<file path="src/rtl/uart_transmitter.sv">
// UART 8N1/8N2 serialiser with a one-entry holding register in front of the shift FSM.
// Latency: a byte accepted at edge N drives the start bit from edge N+1 when idle, or straight after the current stop bit.
// Backpressure: tx_ready = ~buf_full; while the buffer is full tx_valid is ignored and the producer must hold its data.
module uart_transmitter #(
    parameter int CLKS_PER_BIT = 5208,
    parameter int STOP_BITS    = 1
) (
    input  logic       int_clk,
    input  logic       int_rst_n,
    input  logic [7:0] tx_data,
    input  logic       tx_valid,
    output logic       tx_ready,
    output logic       dout,
    output logic       busy,
    output logic       tx_done
);

    localparam int CNT_W = ($clog2(CLKS_PER_BIT) < 1) ? 1 : $clog2(CLKS_PER_BIT);
    localparam logic [CNT_W-1:0] CNT_LAST  = CNT_W'(CLKS_PER_BIT - 1);
    localparam logic [2:0]       STOP_LAST = 3'(STOP_BITS - 1);

    typedef enum logic [1:0] {IDLE, START, DATA, STOP} state_t;

    state_t           state_q, state_d;
    logic [CNT_W-1:0] cnt_q, cnt_d;
    logic [2:0]       idx_q, idx_d;
    logic [7:0]       shift_q, shift_d;
    logic [7:0]       buf_dat_q, buf_dat_d;
    logic             buf_full_q, buf_full_d;
    logic             dout_q, dout_d;
    logic             bit_end;
    logic             load;

    always_ff @(posedge int_clk or negedge int_rst_n) begin
        if (!int_rst_n) begin
            state_q    <= IDLE;
            cnt_q      <= '0;
            idx_q      <= '0;
            shift_q    <= '0;
            buf_dat_q  <= '0;
            buf_full_q <= 1'b0;
            dout_q     <= 1'b1;
        end else begin
            state_q    <= state_d;
            cnt_q      <= cnt_d;
            idx_q      <= idx_d;
            shift_q    <= shift_d;
            buf_dat_q  <= buf_dat_d;
            buf_full_q <= buf_full_d;
            dout_q     <= dout_d;
        end
    end

    always_comb begin
        state_d    = state_q;
        idx_d      = idx_q;
        shift_d    = shift_q;
        buf_dat_d  = buf_dat_q;
        buf_full_d = buf_full_q;
        dout_d     = dout_q;
        tx_done    = 1'b0;
        load       = 1'b0;
        bit_end    = (cnt_q == CNT_LAST);
        cnt_d      = bit_end ? '0 : cnt_q + 1'b1;

        case (state_q)
            IDLE: begin
                cnt_d = '0;
                load  = buf_full_q;
            end
            START: begin
                if (bit_end) begin
                    state_d = DATA;
                    idx_d   = '0;
                    dout_d  = shift_q[0];
                end
            end
            DATA: begin
                if (bit_end) begin
                    if (idx_q == 3'd7) begin
                        state_d = STOP;
                        idx_d   = '0;
                        dout_d  = 1'b1;
                    end else begin
                        shift_d = shift_q >> 1;
                        idx_d   = idx_q + 3'd1;
                        dout_d  = shift_q[1];
                    end
                end
            end
            STOP: begin
                // idx_q counts stop bits here, so 8N2 needs no extra counter
                if (bit_end) begin
                    if (idx_q == STOP_LAST) begin
                        tx_done = 1'b1;
                        if (buf_full_q) begin
                            load = 1'b1;
                        end else begin
                            state_d = IDLE;
                        end
                    end else begin
                        idx_d = idx_q + 3'd1;
                    end
                end
            end
            default: state_d = IDLE;
        endcase

        if (load) begin
            state_d    = START;
            shift_d    = buf_dat_q;
            buf_full_d = 1'b0;
            cnt_d      = '0;
            idx_d      = '0;
            dout_d     = 1'b0;
        end

        // accept and load are mutually exclusive: one needs buf_full clear, the other set
        if (tx_valid && !buf_full_q) begin
            buf_dat_d  = tx_data;
            buf_full_d = 1'b1;
        end
    end

    assign tx_ready = ~buf_full_q;
    assign busy     = (state_q != IDLE) || buf_full_q;
    assign dout     = dout_q;

endmodule

</file>
<file path="config.mk">
export PLATFORM = ihp-sg13g2
export DESIGN_NAME = uart_transmitter
export DESIGN_NICKNAME = d
export VERILOG_FILES = /design/src/rtl/uart_transmitter.sv
export SDC_FILE = /design/constraint.sdc
export NUM_CORES = 1
export LEC_CHECK = 0
export BUFFER_PORTS_ARGS = -buffer_cell sg13g2_buf_2
export CAP_MARGIN = 20
export CORE_ASPECT_RATIO = 1.25
export CORE_MARGIN = 22
export CORE_UTILIZATION = 55
export DETAILED_ROUTE_END_ITERATION = 8
export GPL_TIMING_DRIVEN = 0
export HOLD_SLACK_MARGIN = 0.05
export PLACE_DENSITY = 0.77
export SYNTH_ARGS = -nofsm -noshare
export SYNTH_HDL_FRONTEND = slang
export SYNTH_SLANG_ARGS = --single-unit
</file>
<file path="constraint.sdc">
create_clock -name int_clk -period 1.7 [get_ports int_clk]
set_clock_uncertainty 0.15 [all_clocks]
set_input_delay 0.34 -clock int_clk [delete_from_list [all_inputs] [get_ports int_clk]]
set_output_delay 0.34 -clock int_clk [all_outputs]
set_load 0.005 [all_outputs]
</file>
==> results of run 1 <==
-- worst min-delay path by stage --
stage | startpoint | to | slack [ps]
after floorplan | cnt_q[0]$_DFF_PN0_ | cnt_q[0]$_DFF_PN0_ | 150
after global placement | buf_dat_q[3]$_DFFE_PN0P_ | shift_q[3]$_DFFE_PN0P_ | 160
after detailed placement | buf_dat_q[3]$_DFFE_PN0P_ | shift_q[3]$_DFFE_PN0P_ | 160
after CTS | tx_data[1] | buf_dat_q[1]$_DFFE_PN0P_ | 150
after global routing | tx_data[6] | buf_dat_q[6]$_DFFE_PN0P_ | 140
final | cnt_q[0]$_DFF_PN0_ | cnt_q[0]$_DFF_PN0_ | 150
-- power by group through the flow --
stage | registers [mW] | logic, mW | clock network [mW]
2_1_floorplan | 1.18 | 0.0223 | 0
3_3_place_gp | 1.18 | 0.0412 | 0
3_5_place_dp | 1.18 | 0.0465 | 0
4_1_cts | 1.17 | 0.0472 | 0.411
5_1_grt | 1.17 | 0.0502 | 0.444
6_report | 1.17 | 0.0471 | 0.404
-- sequential cells by signal, indices dropped and copies added (netlist names) --
| name | count |
|---|---|
| cnt_q | 13 |
| buf_dat_q | 8 |
| shift_q | 8 |
| idx_q | 3 |
| state_q | 2 |
| buf_full_q | 1 |
| dout | 1 |
-- kinds of logic after synthesis --
group | Yosys count | share of synthesized area (%)
xor gates and xnor gates | 13 | 5.86
AOI/OAI and AO/OA | 13 | 4.28
buffers and inverters | 11 | 2.65
muxes | 21 | 11.8
DFF | 36 | 54.7
and+or+nand+nor | 74 | 20.7
-- metal layers --
layer	part of all wire, %	track usage (%)	vias up
Metal5	0	0	-
Metal2	56	14.1	599
Metal1	-	-	701
Metal3	40	7.37	41
Metal4	3.1	0.240	0
-- cell usage in the layout, fill, tap and decap left out, types with 2 or more instances in the layout --
cell / count
a21o_1: 2
a21oi_1: 3
and2_1: 4
and3_1: 3
buf_1: 14
buf_2: 19
buf_4: 12
dfrbpq_1: 34
dfrbpq_2: 2
inv_1: 11
mux2_1: 21
nand2_1: 11
nand3_1: 10
nand4_1: 6
nor2_1: 22
nor2b_1: 3
nor3_1: 3
o21ai_1: 5
or3_1: 2
or4_1: 2
xnor2_1: 6
xor2_1: 7
-- repair_timing --
| item | 4_1_cts | 5_1_grt |
|---|---|---|
| setup buffers | 4 | 4 |
| pin swaps | 3 | 3 |
| gates resized for setup | 2 | 2 |
| endpoints found under the setup margin | 8 | 8 |
-- per-stage QoR --
stage | setup TNS [ps] | setup slack (ps)
after floorplan | 0 | 347
after global placement | 0 | 131
after detailed placement | -74.6 | -14.2
after CTS | 0 | 27.7
after global routing | -4.62 | -4.62
final | 0 | 65.2
-- final cells by class --
cell class / count / area [sq um] / area share, %
clock buffers: 9 / 131 / 3.58
inverters: 7 / 38.1 / 1.04
plain buffers: 4 / 47.2 / 1.29
clock inverters: 4 / 21.8 / 0.596
flip-flops and latches: 36 / 1770 / 48.4
multi-input cells: 121 / 1380 / 37.7
repair buffers: 32 / 270 / 7.40
-- critical path, cell delays in order (launching register included) --
cell      delay [ps]
dfrbpq_1         190
buf_4            100
buf_2            130
nor2b_2          160
and2_1           120
and3_1           150
buf_2             90
==> reports/results.ini, run 1 <==
[global_route]
grt_max_degree=9
track_usage_pct=5.18
grt_pass1_vias=1330
grt_overflow_total=0
antenna_found_initial=0
grt_first_pass_wirelength_microns=8000

[routing]
drt-metal2-wl_microns=2890
first_iter_violations=55
vias_per_cell=6.30
drtPass1Iterations=4
drc=0
postRouteAntennaNets=0
metal3_wirelength_microns=2070
num_vias=1341
wl_microns=5120
metal4_length_microns=161
wl_per_cell_microns=24.0

[sta]
worst_pin_slew_ps=495
post-route-min-period_ps=1630
timing.final.max_slew_violations=0
drv_fanout=0
timing.fmax_mhz=612
setup_viol=0
hold_ws_ps=149
hold_viol_final=0
finalCritPeriodShare_pct=96.2
relSlewSlack_pct=80.2

[power]
seqPwrFrac_pct=72.2
sw_frac_of_total_pct=14.4
p_int_mw=1.39
p_switching_mw=0.234
ir_worst_vdd_mv=3.14
power_mw=1.62
powerDensity_mw_per_mm2=444
leakage_nw=149
p_comb_share_pct=2.9
pwr-share-clk_pct=24.9

[cells_and_area]
fillers=264
fin_area_sq_mm=0.00365
antenna_cells=0
area.growth.synth_to_final_pct=13.3
nets=222
fin_util_pct=64.4
layoutNonFillerInstCount=213
final_layout_size_suffix_gt1_share_pct=17.4

[critical_path]
r2r_cells=8
required_ps=1210
r2r-end=shift_q[5]$_DFFE_PN0P_
crit_arrival_ps=1140
rrSetupSlack_ps=100
endpoint_kind=primary output
path_max_fanout=8
timing.rr.start=cnt_q[2]$_DFF_PN0_
critPathLaunchType=flip-flop
startpoint=state_q[1]$_DFFE_PN0P_
crit_type=reg2out
crit_end=tx_done

[clocking]
cts_tree=built
clockBufferDepth=2
cts.clk_slew.worst_paths_ps=40
clock_latency_ps=220
ctsRootBufferMaster=buf_4
cts_made_buffers=9
clock_sinks=36
h-tree-depth=3
cts_hold_buf=0

[run_status]
status=complete, no violations

[floorplan]
rows=22
dieArea_sq_mm=0.0146
die_w_microns=112
core_sq_mm=0.00567
num_io_pins=15
die_h_microns=130
start_util_pct=56.9
nWellTaps=0

[logic_synthesis]
netlist.area_leader.share_pct=54.7
ys.flop_type=dfrbpq_1
syn_area_sq_mm=0.00322
synth-seq-cells=36
seq_area_frac_synth_pct=54.7
synth.most_common_cell=dfrbpq_1
synthTopCellsByArea=dfrbpq_1 (55%), mux2_1 (12%), nor2_1 (5.2%), xor2_1 (3.2%), nand3_1 (2.8%)
synth_top_cell_by_area=dfrbpq_1
syn_area_per_cell_sq_um=19.2
yosysWarnings=1
synth_nets=179
synth_cells=168
synth.distinct_cells=30
synthTopCellsByCount=dfrbpq_1 (36), nor2_1 (23), mux2_1 (21)

[placement]
place_area_sq_mm=0.00342
portBuffers=14
globalplace.congestion=0.484
dp_cells=192
place_hpwl_microns=3730

[min_path]
min_path_type=reg2reg
hold_depth=1

[flow_run]
maxCapViolations=0

No activity file was read; power rests on OpenSTA's default activity.
==> run 2: changes to the inputs <==
Settings changed: CORE_UTILIZATION 55 to 58, PLACE_DENSITY 0.77 to 0.8, RECOVER_POWER set to 50.
==> run 2 against run 1 <==
Net effect:
- register-to-register slack hardly changed
- sequential share of layout area hardly changed
- clock power hardly changed
- critical path depth is 1 lower
- clock-buffer cell count stayed put
- worst setup slack worse by 11 ps
- combinational power is 3% lower
- die area is 3.3% lower
- global-route usage is 0.33 points higher
- critical path type unchanged
- largest power group unchanged
- highest routed layer unchanged
==> reports/results.ini, run 2 (synthesized netlist as in run 1, its figures left out) <==
[critical_path]
crit_type=reg2out
critPathLaunchType=flip-flop
path_max_fanout=5  ; -3
rrSetupSlack_ps=100  ; about the same
r2r-end=shift_q[5]$_DFFE_PN0P_
crit_arrival_ps=1160  ; +20 ps
r2r_cells=8  ; unchanged
required_ps=1210  ; about the same
endpoint_kind=primary output
timing.rr.start=cnt_q[1]$_DFF_PN0_

[cells_and_area]
top_regs=cnt_q (13), buf_dat_q (8), shift_q (8)
fin_area_sq_mm=0.00365  ; about the same
area.growth.synth_to_final_pct=13.2  ; about the same
top_register=cnt_q
final_layout_size_suffix_gt1_share_pct=16.0  ; -1.3 points
final_cell_mix=dfrbpq_1 (35), nor2_1 (22), mux2_1 (21), buf_2 (17), buf_1 (15)
fin_util_pct=69.4  ; +5.0 points
nets=221  ; -0.45%
multi_input_area_sq_mm=0.00138  ; unchanged
antenna_cells=0  ; unchanged
final_common_cell=dfrbpq_1
fillers=237  ; -10%
final-seq-area_sq_mm=0.00177  ; -0.10%
largest_reg_flops=13  ; unchanged

[sta]
hold_viol_final=0  ; unchanged
tns_ps=0  ; unchanged
timing.fmax_mhz=608  ; -0.67%
drv_fanout=0  ; unchanged
relSlewSlack_pct=80.8  ; +0.59 points
worst_pin_slew_ps=480  ; -14.7 ps
timing.final.max_slew_violations=0  ; unchanged
setup_ws_ps=54.2  ; -11.0 ps
finalCritPeriodShare_pct=96.8  ; +0.65 points
post-route-min-period_ps=1650  ; +11.0 ps
setup_viol=0  ; unchanged

[floorplan]
nWellTaps=0  ; unchanged
core_sq_mm=0.00526  ; -7.2%
dieArea_sq_mm=0.0141  ; -3.3%
die_h_microns=127  ; -1.7%
rows=21  ; -4.5%
start_util_pct=61.3  ; +4.4 points
die_w_microns=111  ; -1.6%
num_io_pins=15  ; unchanged

[flow_run]
maxCapViolations=0  ; unchanged

[global_route]
antenna_found_initial=0  ; unchanged
grt_overflow_total=0  ; unchanged
grt_pass1_vias=1389  ; +4.4%
grt_max_degree=9  ; unchanged
track_usage_pct=5.51  ; +0.33 points
grt_first_pass_wirelength_microns=8520  ; +6.5%

[routing]
metal3_wirelength_microns=2020  ; -2.3%
vias_per_cell=6.55  ; +4.0%
drc=0  ; unchanged
metal4_length_microns=268  ; +66%
wl_microns=5280  ; +3.1%
highest-signal-layer=Metal4
wl_per_cell_microns=24.9  ; +3.6%
postRouteAntennaNets=0  ; unchanged
drtPass1Iterations=4  ; unchanged
num_vias=1388  ; +3.5%
first_iter_violations=78  ; +42%
drt-metal2-wl_microns=2990  ; +3.6%

[clocking]
cts_tree=built
clock_latency_ps=220  ; about the same
h-tree-depth=3  ; unchanged
cts.clk_slew.worst_paths_ps=40  ; about the same
clockBufferDepth=2  ; unchanged
cts_made_buffers=9  ; unchanged
clock_sinks=36  ; unchanged
ctsRootBufferMaster=buf_4

[power]
leakage_nw=123  ; -17%
powerDensity_mw_per_mm2=444  ; about the same
ir_worst_vdd_mv=5.72  ; +82%
power_mw=1.62  ; -0.13%

[placement]
portBuffers=14  ; unchanged
pre_cts_slack_ps=-5.02  ; +9.17 ps
place_hpwl_microns=3850  ; +3.4%
globalplace.congestion=0.488  ; +0.76%
place_area_sq_mm=0.00341  ; -0.21%

[min_path]
hold_depth=1  ; unchanged
min_path_type=reg2reg
hold_end=cnt_q[0]$_DFF_PN0_
worstHoldStart=cnt_q[0]$_DFF_PN0_

[run_status]
status=complete, no violations

[run 2: worst max-delay path by stage]
stage	endpoint	slack, ps	startpoint	cells after the start
6_report	tx_done	50	cnt_q[1]$_DFF_PN0_	5
5_1_grt	tx_done	-7	state_q[1]$_DFFE_PN0P_	6
4_1_cts	tx_done	4	cnt_q[0]$_DFF_PN0_	5
3_5_place_dp	shift_q[5]$_DFFE_PN0P_	-5	cnt_q[0]$_DFF_PN0_	7
3_3_place_gp	tx_done	140	cnt_q[0]$_DFF_PN0_	5
2_1_floorplan	tx_done	350	cnt_q[1]$_DFF_PN0_	4
[run 2: what timing repair did]
item                                    4_1_cts  5_1_grt
pin swaps                                     1        4
setup buffers                                 5        3
gates cloned                                  0        0
endpoints found under the setup margin        8       10
resized for setup                             1        2
hold buffers                                  0        0
[run 2: per-layer routing]
layer / global-route usage [%] / up-vias
Metal1: - / 691
Metal2: 15.8 / 638
Metal3: 7.31 / 59
Metal4: 0.140 / 0
Metal5: 0 / -
[run 2: critical path, stage by stage (launching register included)]
cell,delay [ps]
dfrbpq_1,230
nand4_1,150
or3_1,200
nor2_2,110
and3_1,160
buf_2,90
[run 2: final cells by class]
class / instances / share of cell area, %
Buffer: 4 / 1.29
Timing Repair Buffer: 31 / 7.36
Inverter: 7 / 1.04
Clock buffer: 9 / 3.58
Multi-Input combinational cell: 121 / 37.7
Sequential cell: 36 / 48.4
Clock inverter: 4 / 0.597
[run 2: metrics by stage]
step | cells | hold slack, ps
after detailed placement | 191 | 159
after CTS | 209 | 151
after global placement | 182 | 155
after global routing | 212 | 139
after floorplan | 168 | 146
final | 212 | 147
[run 2: where the power goes]
part	switching (mW)	total, mW	internal [mW]
Combinational	0.0196	0.0458	0.0262
Sequential	0.0105	1.17	1.16
Clock	0.203	0.404	0.201
==> run 3: changes to the inputs <==
Settings changed: CORE_ASPECT_RATIO 1.25 to not set.
==> run 3 against run 2 <==
Net effect:
- cell area up 1.2%
- via count increased by 0.50%
- utilization fell by 0.26 points
- worst hold slack better by 4.7 ps
- die area fell by 0.30%
- wire length decreased by 2.8%
- global-route usage fell by 0.31 points
- non-clock buffer count rose by 6
- critical path depth up 1
- largest power group unchanged
==> reports/results.ini, run 3 (synthesized netlist as in run 1, its figures left out) <==
[run_status]
status=complete, no violations

[routing]
vias_per_cell=6.40  ; -2.3%
wl_per_cell_microns=23.5  ; -5.5%
postRouteAntennaNets=0  ; unchanged
first_iter_violations=95  ; +22%
num_vias=1395  ; +0.50%
drc=0  ; unchanged
wl_microns=5130  ; -2.8%
drtPass1Iterations=4  ; unchanged

[clocking]
cts_tree=built
clock_sinks=36  ; unchanged
cts_hold_buf=0  ; unchanged
cts.clk_slew.worst_paths_ps=40  ; about the same
clockBufferDepth=2  ; unchanged
cts_made_buffers=9  ; unchanged
h-tree-depth=3  ; unchanged
ctsRootBufferMaster=buf_4
clock_latency_ps=230  ; about the same

[cells_and_area]
nets=227  ; +2.7%
largest_reg_flops=13  ; unchanged
antenna_cells=0  ; unchanged
multi_input_area_sq_mm=0.00138  ; +0.53%
final_layout_size_suffix_gt1_share_pct=17.0  ; +0.93 points
layoutNonFillerInstCount=218  ; +2.8%
final_common_cell=dfrbpq_1
area.growth.synth_to_final_pct=14.6
top_regs=cnt_q (13), buf_dat_q (8), shift_q (8)
final_cell_mix=dfrbpq_1 (32), nor2_1 (22), buf_1 (22), mux2_1 (21), buf_2 (16)
top_register=cnt_q
fillers=230  ; -3.0%
fin_util_pct=69.1  ; -0.26 points
final-seq-area_sq_mm=0.00177  ; +0.31%

[critical_path]
worst_path_largest_cell_delay_ps=210  ; -20 ps
required_ps=1210  ; about the same
path_cells=nand4_1 > buf_1 > or3_1 > nor2_2 > and3_1 > buf_2
critPathLaunchType=flip-flop
crit_arrival_ps=1150  ; about the same
path_max_fanout=4  ; -1
endpoint_kind=primary output
cp_slowest_cell=dfrbpq_2
crit_type=reg2out

[sta]
rsz0062_at_grt=false
worst_pin_slew_ps=499  ; +19.0 ps
timing.fmax_mhz=611  ; +0.49%
hold_ws_ps=151  ; +4.72 ps
relSlewSlack_pct=80.1  ; -0.76 points
setup_viol=0  ; unchanged
drv_fanout=0  ; unchanged
finalCritPeriodShare_pct=96.3  ; -0.47 points
hold_viol_final=0  ; unchanged
timing.final.max_slew_violations=0  ; unchanged
post-route-min-period_ps=1640  ; -8.00 ps

[flow_run]
maxCapViolations=0  ; unchanged

[floorplan]
die_w_microns=119  ; +7.1%
nWellTaps=0  ; unchanged
start_util_pct=60.3  ; -0.98 points
die_h_microns=119  ; -6.9%
dieArea_sq_mm=0.0141  ; -0.30%
core_sq_mm=0.00534  ; +1.6%
rows=19  ; -9.5%
num_io_pins=15  ; unchanged

[placement]
place_hpwl_microns=3610  ; -6.3%
dp_cells=191  ; unchanged
portBuffers=14  ; unchanged
globalplace.congestion=0.494  ; +1.1%

[power]
ir_worst_vdd_mv=3.01  ; -47%
powerDensity_mw_per_mm2=437  ; -1.6%
leakage_nw=128  ; +3.4%
power_mw=1.62  ; -0.38%

[global_route]
grt_overflow_total=0  ; unchanged
grt_pass1_vias=1370  ; -1.4%
grt_first_pass_wirelength_microns=8050  ; -5.5%
grt_max_degree=9  ; unchanged
track_usage_pct=5.20  ; -0.31 points
antenna_found_initial=0  ; unchanged

[min_path]
min_path_type=in2reg

## run 3: path summary, 6_finish.rpt
| kind | slack, ps | endpoint | depth (start not counted) | startpoint |
|---|---|---|---|---|
| max | 60 | tx_done | 6 | cnt_q[2]$_DFF_PN0_ |
| min | 150 | buf_dat_q[0]$_DFFE_PN0P_ | 2 | tx_data[0] |
| max reg2reg | 70 | shift_q[6]$_DFFE_PN0P_ | 10 | cnt_q[2]$_DFF_PN0_ |
| min reg2reg | 170 | shift_q[7]$_DFFE_PN0P_ | 1 | buf_dat_q[7]$_DFFE_PN0P_ |
| max in group asynchronous | 680 | buf_dat_q[1]$_DFFE_PN0P_ | 3 | int_rst_n |
| min in group asynchronous | 380 | shift_q[3]$_DFFE_PN0P_ | 2 | int_rst_n |
## run 3: layout make-up
class / instances / share of cell area [%]
clock buffers: 9 / 3.54
inverters: 7 / 1.03
multi-input cells: 121 / 37.5
flip-flops and latches: 36 / 47.9
clock inverters: 4 / 0.589
plain buffers: 4 / 1.28
repair buffers: 37 / 8.15
## run 3: timing repair
item / CTS / global route
setup endpoints to repair: 8 / 10
pin swaps: 2 / 3
gates cloned: 0 / 0
setup buffers: 7 / 7
resized for setup: 1 / 7
## run 3: through the flow
stage	worst slack [ps]	cell area, sq um	setup TNS (ps)
floorplan	347	3220	0
global placement	142	3350	0
detailed placement	-36.2	3410	-204
CTS	8.08	3630	0
global route	0.492	3690	0
finish	62.2	3690	0
## run 3: power breakdown
part           switching (mW)  internal, mW
logic                  0.0190        0.0262
clock network           0.196         0.201
registers              0.0108          1.16
total                   0.226          1.39
## run 3: routing by layer
metal	vias to the layer above	GRT usage (%)	wire, microns
Metal5	-	0	0
Metal4	0	0	153
Metal2	654	13.4	2690
Metal3	35	8.08	2290
Metal1	706	-	-
## run 3: critical path: cells and delay by family, from the launching register on
family | cells | cell delay (ps)
and+or+nand+nor | 4 | 540
DFF | 1 | 210
buffers and inverters | 2 | 180
